--- src/rtl/exec_cc_mreg_pkg.sv ---
// Shared definitions for the execute-stage condition-code / E->M register slice.
// Contents:
//   - icode constants for NOP, cmovXX and jXX
//   - condition selector (ifun) constants
//   - the "no register" destination ID
//   - CC bit positions and the CC reset value
package exec_cc_mreg_pkg;

  // Instruction codes this slice cares about.
  localparam logic [3:0] INOP  = 4'h1;
  localparam logic [3:0] ICMOV = 4'h2;
  localparam logic [3:0] IJXX  = 4'h7;

  // Condition selectors carried in ifun for cmovXX / jXX.
  localparam logic [3:0] C_YES = 4'h0;
  localparam logic [3:0] C_LE  = 4'h1;
  localparam logic [3:0] C_L   = 4'h2;
  localparam logic [3:0] C_E   = 4'h3;
  localparam logic [3:0] C_NE  = 4'h4;
  localparam logic [3:0] C_GE  = 4'h5;
  localparam logic [3:0] C_G   = 4'h6;

  // Destination ID meaning "no register written".
  localparam logic [3:0] RNONE = 4'hF;

  // Bit positions inside the 3-bit CC word.
  localparam int unsigned CC_ZF = 2;
  localparam int unsigned CC_SF = 1;
  localparam int unsigned CC_OF = 0;

  // Flags after reset: ZF set, SF and OF clear.
  localparam logic [2:0] CC_RESET = 3'b100;

endpackage

--- src/rtl/exec_cc_mreg_cond_eval.sv ---
// cond_eval: purely combinational branch / cmov condition evaluator.
// Kept standalone so a fetch-side predictor check can reuse it.
// Ports:
//   cc   [2:0] condition codes, [2]=ZF [1]=SF [0]=OF
//   ifun [3:0] condition selector
//   cnd        1 when the selected condition holds (selectors 7..15 give 0)
module cond_eval
  import exec_cc_mreg_pkg::*;
(
  input  logic [2:0] cc,
  input  logic [3:0] ifun,
  output logic       cnd
);

  logic zf, sf, of, lt;

  assign zf = cc[CC_ZF];
  assign sf = cc[CC_SF];
  assign of = cc[CC_OF];
  // Signed "less than" after a subtract-style compare.
  assign lt = sf ^ of;

  always_comb begin
    // NOTE: default assignment first so no path through the case leaves cnd
    // unassigned, which would otherwise infer a latch.
    cnd = 1'b0;
    case (ifun)
      C_YES:   cnd = 1'b1;
      C_LE:    cnd = lt | zf;
      C_L:     cnd = lt;
      C_E:     cnd = zf;
      C_NE:    cnd = ~zf;
      C_GE:    cnd = ~lt;
      C_G:     cnd = ~lt & ~zf;
      default: cnd = 1'b0;
    endcase
  end

endmodule

--- src/rtl/exec_cc_mreg.sv ---
// exec_cc_mreg: execute-stage condition-code register, Cnd evaluation,
// cmov destination cancel and the E->M pipeline register.
// Ports:
//   clk, rst                 rising-edge clock, synchronous active-high reset
//   e_icode, e_ifun          instruction / function code in execute
//   e_valE, e_valA           ALU result and passthrough operand (W bits)
//   e_CC, set_cc             ALU flags and their load enable
//   e_dstE, e_dstM           destination register IDs
//   m_stall, m_bubble        M register hold / NOP injection
//   e_Cnd                    combinational condition from current CC
//   cc_q                     current CC register
//   M_*                      registered execute results for the memory stage
module exec_cc_mreg
  import exec_cc_mreg_pkg::ICMOV, exec_cc_mreg_pkg::CC_RESET;
#(
  parameter int unsigned W         = 64,
  parameter logic [3:0]  NOP_ICODE = 4'h1,
  parameter logic [3:0]  RNONE     = exec_cc_mreg_pkg::RNONE
) (
  input  logic         clk,
  input  logic         rst,
  input  logic [3:0]   e_icode,
  input  logic [3:0]   e_ifun,
  input  logic [W-1:0] e_valE,
  input  logic [2:0]   e_CC,
  input  logic         set_cc,
  input  logic [W-1:0] e_valA,
  input  logic [3:0]   e_dstE,
  input  logic [3:0]   e_dstM,
  input  logic         m_stall,
  input  logic         m_bubble,
  output logic         e_Cnd,
  output logic [2:0]   cc_q,
  output logic [3:0]   M_icode,
  output logic         M_Cnd,
  output logic [W-1:0] M_valE,
  output logic [W-1:0] M_valA,
  output logic [3:0]   M_dstE,
  output logic [3:0]   M_dstM
);

  logic [3:0] dst_e_eff;

  // Cnd is evaluated from the registered flags only: an instruction that
  // also sets CC this cycle still sees the previous flags.
  cond_eval u_cond_eval (
    .cc   (cc_q),
    .ifun (e_ifun),
    .cnd  (e_Cnd)
  );

  // A cmov whose condition fails must not write its destination.
  assign dst_e_eff = (e_icode == ICMOV && !e_Cnd) ? RNONE : e_dstE;

  // CC register. Pipeline hazards are handled upstream by gating set_cc,
  // so stall/bubble deliberately do not touch it.
  always_ff @(posedge clk) begin
    // NOTE: non-blocking assignments for all clocked state so every register
    // samples pre-edge values regardless of statement order.
    if (rst)         cc_q <= CC_RESET;
    else if (set_cc) cc_q <= e_CC;
  end

  // E->M register: reset and bubble both inject a NOP, bubble beats stall.
  always_ff @(posedge clk) begin
    if (rst || m_bubble) begin
      M_icode <= NOP_ICODE;
      M_Cnd   <= 1'b0;
      M_valE  <= '0;
      M_valA  <= '0;
      M_dstE  <= RNONE;
      M_dstM  <= RNONE;
    end else if (!m_stall) begin
      M_icode <= e_icode;
      M_Cnd   <= e_Cnd;
      M_valE  <= e_valE;
      M_valA  <= e_valA;
      M_dstE  <= dst_e_eff;
      M_dstM  <= e_dstM;
    end
  end

endmodule

--- config.mk ---
export PLATFORM = asap7
export DESIGN_NAME = exec_cc_mreg
export DESIGN_NICKNAME = d
export VERILOG_FILES = /design/src/rtl/exec_cc_mreg_pkg.sv /design/src/rtl/exec_cc_mreg_cond_eval.sv /design/src/rtl/exec_cc_mreg.sv
export SDC_FILE = /design/constraint.sdc
export NUM_CORES = 1
export LEC_CHECK = 0
export ABC_CLOCK_PERIOD_IN_PS = 480
export BUFFER_PORTS_ARGS = -buffer_cell BUFx2_ASAP7_75t_R
export CORE_MARGIN = 1
export CORE_UTILIZATION = 25
export CORNER = WC
export DETAILED_ROUTE_END_ITERATION = 8
export SYNTH_ARGS = -nofsm -noshare
export SYNTH_HDL_FRONTEND = slang
export SYNTH_SLANG_ARGS = --single-unit
--- constraint.sdc ---
# times in ps, capacitances in fF
create_clock -name clk -period 480 [get_ports clk]
set_input_delay 96 -clock clk [delete_from_list [all_inputs] [get_ports clk]]
set_output_delay 96 -clock clk [all_outputs]
set_load 5 [all_outputs]
==> impl_results.md, run 1 <==
* Slew margin rel. at 52.1%
* DIE WIDTH at 21.3 µm
* First-pass GRT wire length at 3.36 mm
* Inst Count DP at 1058
* Core Rows at 71
* PwrDens at 6200 mW/mm²
* Detail Route Antenna Nets at 0
* Max Fclk at 1970 MHz
* Register area share after synthesis at 45.2%
* Maximum VDD drop at 1.98 mV
* Layout area overhead at 22.4%
* Seq cells post-synth at 144
* Core area at 369 µm²
* Crit path kind: flip-flop to primary output
* Gr usage total at 5.93%
* Clk buf depth at 2
* Die height at 21.3 µm
* Grt ovf at 0
* PortBufs at 296
* Min Hold Slack at 12.2 ps
* Max FO, Critical Path at 3
* Later-pin clock latency in the skew report at 125 ps
* Distinct cells, synth at 21
* Per-cell routed wire length at 2.04 µm
* Final setup skew at 7.49 ps
* Cell area after synthesis at 92.9 µm²
* Total CTS buffers at 17
* Final Net Count at 1095
* Number of global-route vias before repair at 6334
* Syn nets at 933
* Worst min-delay path startpoint: m_bubble
* Ant. Diodes at 0
* Final min period at 507 ps
* Root Driver: BUFx4
* Via Count at 6540
* Number of fill cells at 1728
* Worst-Margin Slew at 153 ps
* Synthesized instance count at 781
* Max layer used: M5
* DRC at 0
* H-tree level count at 4
* RePlAce Congestion at 0.546
* Final TNS setup at -27.5 ps
* Initial DRC count at 176
* Die ar. at 453 µm²
* Syn Area/Cell at 0.119 µm²
* Ys Warns at 1
* Final period utilization at 106%
* Worst Hold Path Cells at 3
* Detail Placement HPWL at 1.64 mm
* DRT Pass-1 Iters at 4
* Initial Util at 25.2%
* Share of layout cells above drive strength 1 at 65.5%
* Slew Limit Fails at 0
* Largest net degree at the start of global routing at 64
* Final setup fails at 1
* RSZ-0062 raised after global routing: yes
* Hold WC Path Type: input pin to flip-flop
* Reg2Reg Depth at 6
* Routed wl M3 at 969 µm
* WP data arrival at 411 ps
* DR WL M4 at 253 µm
* Final hold violation count at 0
* Final std cells w/o fill at 1095
* Drt via density at 5.97
* Num ports at 297
* Wl on M2 at 825 µm
* Violated checks: negative setup slack
* R2r endpoint: M_dstE[0]$_SDFFE_PP1N_
* Setup ws final at -27.5 ps
* Reg-to-reg slack, setup at 115 ps
* Max cap viols at 0
* R2r startpoint: cc_q[0]$_SDFFE_PP0P_
* Setup crit end kind: primary output
* Clock transition at the registers of the reported paths at 24 ps
* Hold path endpoint: M_Cnd$_SDFFE_PP0N_
* Status: complete, but fails checks
* CTS sink count at 144
* Post-Route WL at 2.23 mm
* CTS tree: done
* Leak at 1510 nW
* WP data required at 384 ps
* Crit start category: flip-flop
==> flip-flops by register name, indices dropped and copies added, names as in the netlist <==
signal and cells:
M_dstE 4, M_Cnd 1, M_valE 64, M_dstM 4, cc_q 3, M_valA 64
M_icode 4
==> critical path, stage by stage (launching register included) <==
cell      delay [ps]
DFFHQNx1          86
XOR2x2            65
OA31x2            40
AO221x1           43
INVx1             15
BUFx3             36
==> metrics by stage <==
| step | setup slack, ps | utilization [%] | area [µm²] | total power, W |
|---|---|---|---|---|
| 2_1_floorplan | 105 | - | 92.9 | 0.000387 |
| 3_3_place_gp | 70.6 | 29.1 | 107 | 0.000413 |
| 3_5_place_dp | 71.5 | 29.1 | 107 | 0.000413 |
| 4_1_cts | -38.4 | 30.8 | 113 | 0.000715 |
| 5_1_grt | -53.4 | 30.9 | 114 | 0.000730 |
| 6_report | -27.5 | 30.9 | 114 | 0.000706 |
==> cells in the mapped netlist <==
| cell type | instances | area, µm² |
|---|---|---|
| DFFHQNx1 | 144 | 42.0 |
| NAND2x1 | 12 | 1.05 |
| OR4x1 | 2 | 0.204 |
| AO221x1 | 1 | 0.146 |
| AND2x2 | 4 | 0.350 |
| BUFx2 | 172 | 12.5 |
| OA211x2 | 130 | 15.2 |
| BUFx3 | 1 | 0.0875 |
| AND3x1 | 1 | 0.0875 |
| BUFx4f | 1 | 0.117 |
| OA31x2 | 1 | 0.219 |
| AO21x2 | 1 | 0.102 |
| BUFx6f | 1 | 0.146 |
| OR2x2 | 133 | 11.6 |
| XOR2x2 | 1 | 0.160 |
| OAI21x1 | 1 | 0.117 |
| AO21x1 | 9 | 0.787 |
| INVx1 | 150 | 6.56 |
| OR3x1 | 1 | 0.0875 |
| NOR2x1 | 9 | 0.787 |
| OA21x2 | 6 | 0.612 |
==> worst max path at each step <==
stage                               from    end  slack, ps  cells after the start
finish              cc_q[0]$_SDFFE_PP0P_  e_Cnd        -27                      5
CTS                 cc_q[0]$_SDFFE_PP0P_  e_Cnd        -38                      5
global placement               e_ifun[1]  e_Cnd         71                      6
detailed placement             e_ifun[1]  e_Cnd         72                      6
global route        cc_q[1]$_SDFFE_PP0P_  e_Cnd        -53                      5
floorplan           cc_q[1]$_SDFFE_PP0P_  e_Cnd        105                      4
==> report_power, final <==
part / internal [W] / leakage [nW] / switching, W
combinational: 0.0000512 / 995 / 0.0000549
sequential: 0.000293 / 391 / 0.00000338
clock: 0.000190 / 119 / 0.000112
==> logic make-up (layout without fill, tap and decap cells) <==
group	Yosys count	in the layout	share of synthesized area, %
buffers and inverters	325	497	20.9
DFF	144	144	45.2
xor gates and xnor gates	1	1	0.173
and+or+nand+nor	162	162	15.3
AOI/OAI and AO/OA	149	149	18.4
==> cell type report <==
| cell class | count | area, µm² | area share [%] |
|---|---|---|---|
| Clock inverter | 4 | 0.365 | 0.320 |
| Tap cell | 142 | 4.14 | 3.64 |
| Multi-Input combinational cell | 312 | 31.5 | 27.7 |
| Sequential cell | 144 | 42.0 | 36.9 |
| Timing Repair Buffer | 318 | 23.7 | 20.9 |
| Inverter | 150 | 6.60 | 5.81 |
| Clock buffer | 25 | 5.44 | 4.78 |
==> layer usage <==
| metal | GRT usage (%) | vias to the layer above |
|---|---|---|
| M4 | 3.42 | 190 |
| M2 | 12.1 | 3238 |
| M5 | 3.39 | 0 |
| M1 | - | 2638 |
| M7 | 0 | - |
| M3 | 10.5 | 474 |
| M6 | 0 | 0 |
==> cells in the final DEF (no fill, tap or decap) <==
cell type / instances
OR3x1: 1
OA31x2: 1
DFFHQNx1: 144
BUFx24: 3
BUFx6f: 6
AND2x2: 4
AND3x1: 1
INVx5: 1
BUFx4: 2
INVx1: 149
AO21x2: 1
AO21x1: 9
OA21x2: 6
BUFx10: 18
OR4x1: 2
XOR2x2: 1
BUFx3: 5
BUFx2: 306
BUFx4f: 3
INVx4: 1
INVx6: 1
NAND2x1: 12
OR2x2: 133
AO221x1: 1
OAI21x1: 1
OA211x2: 130
INVx3: 2
NOR2x1: 9
==> timing repair <==
action / 4_1_cts / 5_1_grt
resized for setup: 1 / 0
setup buffers: 3 / 0
hold buffers: 1 / 4
cloned: 0 / 0
pin swaps: 2 / 1
endpoints found under the hold margin: 2 / 4
endpoints found under the setup margin: 1 / 1
Power figures use the tool's default switching activity.
==> inputs of run 2 (changes only) <==
--- a/config.mk
+++ b/config.mk
@@ -11,6 +11,7 @@
 export CORE_UTILIZATION = 25
 export CORNER = WC
 export DETAILED_ROUTE_END_ITERATION = 8
+export RECOVER_POWER = 50
 export SYNTH_ARGS = -nofsm -noshare
 export SYNTH_HDL_FRONTEND = slang
 export SYNTH_SLANG_ARGS = --single-unit
==> run 2 against run 1 <==
Against the previous run: the run still ends with negative setup slack unresolved; cell count unchanged; register-to-register slack got worse by 11 ps; worst setup slack about the same; hold slack about the same; sequential share of layout area increased by 0.10 points; combinational power about the same; routed wire length about the same; count of clock-buffer cells in the layout unchanged; global-route usage unchanged; critical path type unchanged; critical endpoint unchanged; highest routed layer unchanged.
==> impl_results.md, run 2 (synthesis results as in run 1) <==
* Status: complete, but fails checks (unchanged)
* Violated checks: negative setup slack (unchanged)
* Number of global-route vias before repair at 6334 (unchanged)
* Initial DRC count at 172 (was 176)
* Placed cell areas at 107 µm² (unchanged)
* Root Driver: BUFx4 (unchanged)
* Final hold violation count at 0 (unchanged)
* Clock transition at the registers of the reported paths at 24 ps (about the same)
* Setup ws final at -27.5 ps (about the same)
* Largest net degree at the start of global routing at 64 (unchanged)
* PortBufs at 296 (unchanged)
* Number of fill cells at 1727 (was 1728)
* PwrDens at 6210 mW/mm² (was 6200 mW/mm²)
* Num ports at 297 (unchanged)
* DIE WIDTH at 21.3 µm (unchanged)
* Slew margin rel. at 10.4% (was 52.1%)
* M4 Usage GRT at 3.42% (unchanged)
* Ant. Diodes at 0 (unchanged)
* Max FO, Critical Path at 3 (unchanged)
* Final Util at 30.8% (was 30.9%)
* Tot Pwr at 0.000705 W (was 0.000706 W)
* Routing usage on M3 at 10.5% (unchanged)
* Design area at 113 µm² (was 114 µm²)
* Final setup skew at 7.49 ps (about the same)
* Later-pin clock latency in the skew report at 125 ps (about the same)
* RePlAce Congestion at 0.546 (unchanged)
* Detail Placement HPWL at 1.64 mm (unchanged)
* Clk buf depth at 2 (unchanged)
* Final Net Count at 1095 (unchanged)
* Final setup fails at 1 (unchanged)
* CTS sink count at 144 (unchanged)
* Leak at 1500 nW (was 1510 nW)
* Top flop regs: M_valA x64, M_valE x64 (unchanged)
* Hold WC Path Type: input pin to flip-flop (unchanged)
* Reg2Reg Depth at 6 (unchanged)
* Core area at 369 µm² (unchanged)
* Max cap viols at 0 (unchanged)
* Crit path kind: flip-flop to primary output (unchanged)
* Per-cell routed wire length at 2.04 µm (about the same)
* Max Fclk at 1970 MHz (about the same)
* Most frequent cells in the layout: 310 x BUFx2, 150 x INVx1, 144 x DFFHQNx1 (was 306 x BUFx2, 149 x INVx1, 144 x DFFHQNx1)
* Final min period at 507 ps (about the same)
* Layout area overhead at 22.1% (was 22.4%)
* CTS tree: done (unchanged)
* Detail Route Antenna Nets at 0 (unchanged)
* Worst-Margin Slew at 287 ps (was 153 ps)
* First-pass GRT wire length at 3.36 mm (unchanged)
* Share of layout cells above drive strength 1 at 65.3% (was 65.5%)
* Grt ovf at 0 (unchanged)
* GRT Max-Usage Layer: M2 (unchanged)
* Via Count at 6561 (was 6540)
* Commonest non-fill, non-tap cell in the layout: BUFx2 (unchanged)
* WP data arrival at 411 ps (about the same)
* Total CTS buffers at 17 (unchanged)
* Die ar. at 453 µm² (unchanged)
* Gr usage total at 5.93% (unchanged)
* Drt via density at 5.99 (was 5.97)
* M2 usage at 12.1% (unchanged)
* Crit start category: flip-flop (unchanged)
* Initial Util at 25.2% (unchanged)
* DRC at 0 (unchanged)
* Worst Hold Path Cells at 3 (unchanged)
* RSZ-0062 raised after global routing: yes (unchanged)
* Post-Route WL at 2.24 mm (was 2.23 mm)
* H-tree level count at 4 (unchanged)
* Core Rows at 71 (unchanged)
* Final period utilization at 106% (about the same)
* Setup crit end kind: primary output (unchanged)
* Maximum VDD drop at 1.98 mV (about the same)
* Die height at 21.3 µm (unchanged)
* WP data required at 384 ps (about the same)
* Slew Limit Fails at 0 (unchanged)
* DRT Pass-1 Iters at 4 (unchanged)
-- run 2: cell type report --
| cell class | instances | area [µm²] | share of cell area, % |
|---|---|---|---|
| Sequential cell | 144 | 42.0 | 37.0 |
| Multi-Input combinational cell | 312 | 31.5 | 27.8 |
| Timing Repair Buffer | 318 | 23.5 | 20.7 |
| Inverter | 150 | 6.56 | 5.78 |
| Clock buffer | 25 | 5.44 | 4.79 |
| Tap cell | 142 | 4.14 | 3.65 |
| Clock inverter | 4 | 0.365 | 0.321 |
-- run 2: power by group --
part	total, W	switching (W)	internal, W
clock network	0.000302	0.000112	0.000190
logic	0.000106	0.0000547	0.0000507
registers	0.000297	0.00000338	0.000293
-- run 2: worst paths after layout --
kind,start,slack (ps),endpoint
worst max-delay path,cc_q[0]$_SDFFE_PP0P_,-27,e_Cnd
worst min-delay path,m_bubble,12,M_Cnd$_SDFFE_PP0N_
worst max register to register,cc_q[0]$_SDFFE_PP0P_,104,M_dstE[0]$_SDFFE_PP1N_
worst min register to register,M_Cnd$_SDFFE_PP0N_,97,M_Cnd$_SDFFE_PP0N_
-- run 2: layer usage --
| metal | vias to the layer above | share of wire (%) | routed length, µm |
|---|---|---|---|
| M4 | 190 | 11 | 239 |
| M6 | 0 | 0 | 0 |
| M5 | 0 | 8.4 | 187 |
| M3 | 447 | 43 | 970 |
| M7 | - | 0 | 0 |
| M2 | 3286 | 38 | 839 |
| M1 | 2638 | - | - |
-- run 2: metrics by stage --
step	hold WS, ps	cells	setup slack [ps]	TNS (ps)
floorplan	90.9	781	105	0
global placement	95.9	1058	70.6	0
detailed placement	96.1	1058	71.5	0
CTS	0.370	1091	-38.4	-38.4
global route	0.549	1095	-53.4	-53.4
finish	12.2	1095	-27.5	-27.5
-- run 2: what timing repair did --
action                     4_1_cts  5_1_grt
pin swaps                        2        1
hold buffers                     1        4
setup buffers                    3        0
hold endpoints to repair         2        4
setup endpoints to repair        1        1
gates resized for setup          1        0
-- run 2: critical path, cell delays in order, from the launching register on --
cell	delay, ps
DFFHQNx1	86
XOR2x2	65
OA31x2	40
AO221x1	43
INVx1	15
BUFx3	36
==> inputs of run 3 (changes only) <==
--- a/config.mk
+++ b/config.mk
@@ -5,12 +5,12 @@
 export SDC_FILE = /design/constraint.sdc
 export NUM_CORES = 1
 export LEC_CHECK = 0
-export ABC_CLOCK_PERIOD_IN_PS = 480
 export BUFFER_PORTS_ARGS = -buffer_cell BUFx2_ASAP7_75t_R
 export CORE_MARGIN = 1
 export CORE_UTILIZATION = 25
 export CORNER = WC
 export DETAILED_ROUTE_END_ITERATION = 8
+export PLACE_DENSITY = 0.55
 export RECOVER_POWER = 50
 export SYNTH_ARGS = -nofsm -noshare
 export SYNTH_HDL_FRONTEND = slang
==> run 3 against run 2 <==
Against the previous run: the run ends with max-slew violations, negative setup slack unresolved; first-iteration DRC count is 17% lower; sequential share of layout area is 0.22 points higher; routed wire length is 1.1% lower; non-clock buffer count is 3 lower; die area stayed put; combinational power hardly changed.
==> impl_results.md, run 3 (synthesis results as in run 1) <==
* Dpl ws at 69.4 ps (was 71.5 ps)
* Detail Placement HPWL at 1.58 mm (was 1.64 mm)
* Later-pin clock latency in the skew report at 125 ps (about the same)
* Layout area overhead at 21.4% (was 22.1%)
* PortBufs at 296 (unchanged)
* Multi-input gate area at 31.5 µm² (about the same)
* Grt ovf at 0 (unchanged)
* Num ports at 297 (unchanged)
* Total CTS buffers at 17 (unchanged)
* Per-cell routed wire length at 2.02 µm (was 2.04 µm)
* Slew Limit Fails at 106 (was 0)
* Slowest stage cell, crit path: DFFHQNx1 (unchanged)
* WP data arrival at 417 ps (was 411 ps)
* Inst Count DP at 1053 (was 1058)
* Tot Pwr at 0.000681 W (was 0.000705 W)
* Crit start category: flip-flop (unchanged)
* Placed cell areas at 107 µm² (about the same)
* Reg2Reg Depth at 7 (was 6)
* Slowest stage delay, CP at 86 ps (about the same)
* Initial DRC count at 142 (was 172)
* Buf/Inv on CP at 2 (unchanged)
* Drt via density at 5.87 (was 5.99)
* Most frequent cells in the layout: 309 x BUFx2, 149 x INVx1, 144 x DFFHQNx1 (was 310 x BUFx2, 150 x INVx1, 144 x DFFHQNx1)
* WP data required at 384 ps (about the same)
* Ant. Diodes at 0 (unchanged)
* Number of global-route vias before repair at 6201 (was 6334)
* Post-Route WL at 2.21 mm (was 2.24 mm)
* Max cap viols at 0 (unchanged)
* Via Count at 6432 (was 6561)
* Commonest non-fill, non-tap cell in the layout: BUFx2 (unchanged)
* Final Util at 30.6% (was 30.8%)
* Slew margin rel. at -5.05% (was 10.4%)
* Clk buf depth at 2 (unchanged)
* First-pass GRT wire length at 3.32 mm (was 3.36 mm)
* Core Rows at 71 (unchanged)
* Core area at 369 µm² (unchanged)
* Crit path kind: flip-flop to primary output (unchanged)
* DRC at 0 (unchanged)
* Design area at 113 µm² (about the same)
* DIE WIDTH at 21.3 µm (unchanged)
* Top flop regs: M_valA x64, M_valE x64 (unchanged)
* Hold WC Path Type: input pin to flip-flop (unchanged)
* RePlAce Congestion at 0.538 (was 0.546)
* Setup crit end kind: primary output (unchanged)
* Final std cells w/o fill at 1095 (unchanged)
* Die height at 21.3 µm (unchanged)
* Final setup fails at 1 (unchanged)
* Worst-Margin Slew at 336 ps (was 287 ps)
* H-tree level count at 4 (unchanged)
* CTS sink count at 144 (unchanged)
* Leak at 1480 nW (was 1500 nW)
* Root Driver: BUFx4 (unchanged)
* RSZ-0062 raised after global routing: yes (unchanged)
* Violated checks: max-slew violations, negative setup slack (was negative setup slack)
* WP depth at 5 (unchanged)
* Setup ws final at -33.5 ps (was -27.5 ps)
* Max Fclk at 1950 MHz (was 1970 MHz)
* Delay-heaviest family, CP: compound AO/OA/AOI/OAI gates (was flip-flops)
* Gr usage total at 5.89% (was 5.93%)
* PwrDens at 6030 mW/mm² (was 6210 mW/mm²)
* Final period utilization at 107% (was 106%)
* Largest net degree at the start of global routing at 70 (was 64)
* CP Cell Sequence: XOR2x2 > OA31x2 > AO221x1 > INVx1 > BUFx3 (unchanged)
* Clock transition at the registers of the reported paths at 24 ps (about the same)
* Final min period at 513 ps (was 507 ps)
* Maximum VDD drop at 1.85 mV (was 1.98 mV)
* Status: complete, but fails checks (unchanged)
* Die ar. at 453 µm² (unchanged)
* Detail Route Antenna Nets at 0 (unchanged)
* Final Net Count at 1092 (was 1095)
* CTS tree: done (unchanged)
* FF/Latch Area at 42.0 µm² (unchanged)
* Worst Hold Path Cells at 4 (was 3)
* DRT Pass-1 Iters at 4 (unchanged)
* Final setup skew at 6.75 ps (was 7.49 ps)
* Number of fill cells at 1773 (was 1727)
* Final hold violation count at 0 (unchanged)
* Max FO, Critical Path at 3 (unchanged)
* Share of layout cells above drive strength 1 at 65.5% (was 65.3%)
* Initial Util at 25.2% (unchanged)
run 3: changes by cell type in the layout (fill, tap and decap cells not counted), moves of 2 or more:
cell,before,now
BUFx3,5,3
BUFx4f,3,5
BUFx24,3,1
INVx3,2,5
run 3: repair_timing:
action / CTS / global route
gates resized for setup: 1 / 0
pin swaps: 2 / 3
setup endpoints to repair: 1 / 1
hold buffers: 2 / 4
setup buffers: 3 / 1
hold endpoints to repair: 3 / 4
run 3: layout make-up:
type | instances | share of cell area, %
clock buffers | 26 | 4.32
clock inverters | 6 | 0.414
inverters | 150 | 5.86
multi-input cells | 312 | 27.9
flip-flops and latches | 144 | 37.2
well taps | 142 | 3.67
repair buffers | 315 | 20.6
run 3: path summary, 6_finish.rpt:
check                          from                endpoint  slack (ps)
max            cc_q[1]$_SDFFE_PP0P_                   e_Cnd         -33
min                       e_dstM[1]  M_dstM[1]$_SDFFE_PP1N_          16
max reg2reg    cc_q[1]$_SDFFE_PP0P_  M_dstE[2]$_SDFFE_PP1N_          88
min reg2reg  M_dstM[0]$_SDFFE_PP1N_  M_dstM[0]$_SDFFE_PP1N_          97
run 3: tightest hold or removal path: stages:
cell,delay [ps]
BUFx2,23
NOR2x1,12
AO21x1,21
NAND2x1,10
run 3: metrics by stage:
stage / hold WS, ps / setup TNS, ps
final: 16.1 / -33.5
after global placement: 95.4 / 0
after detailed placement: 96.3 / 0
after floorplan: 90.9 / 0
after CTS: 0.133 / -37.6
after global routing: 6.66 / -53.8
run 3: report_power, final:
| part | switching, W | internal, W |
|---|---|---|
| sequential | 0.00000336 | 0.000293 |
| combinational | 0.0000547 | 0.0000516 |
| clock | 0.000111 | 0.000165 |
run 3: metal layers:
layer	part of all wire (%)	routed length [µm]	up-vias	GRT usage (%)
M1	-	-	2635	-
M2	38	843	3174	12.0
M3	42	927	422	10.1
M4	12	265	199	4.06
M5	8.0	176	2	3.19
M6	0	0	0	0
M7	0	0	-	0
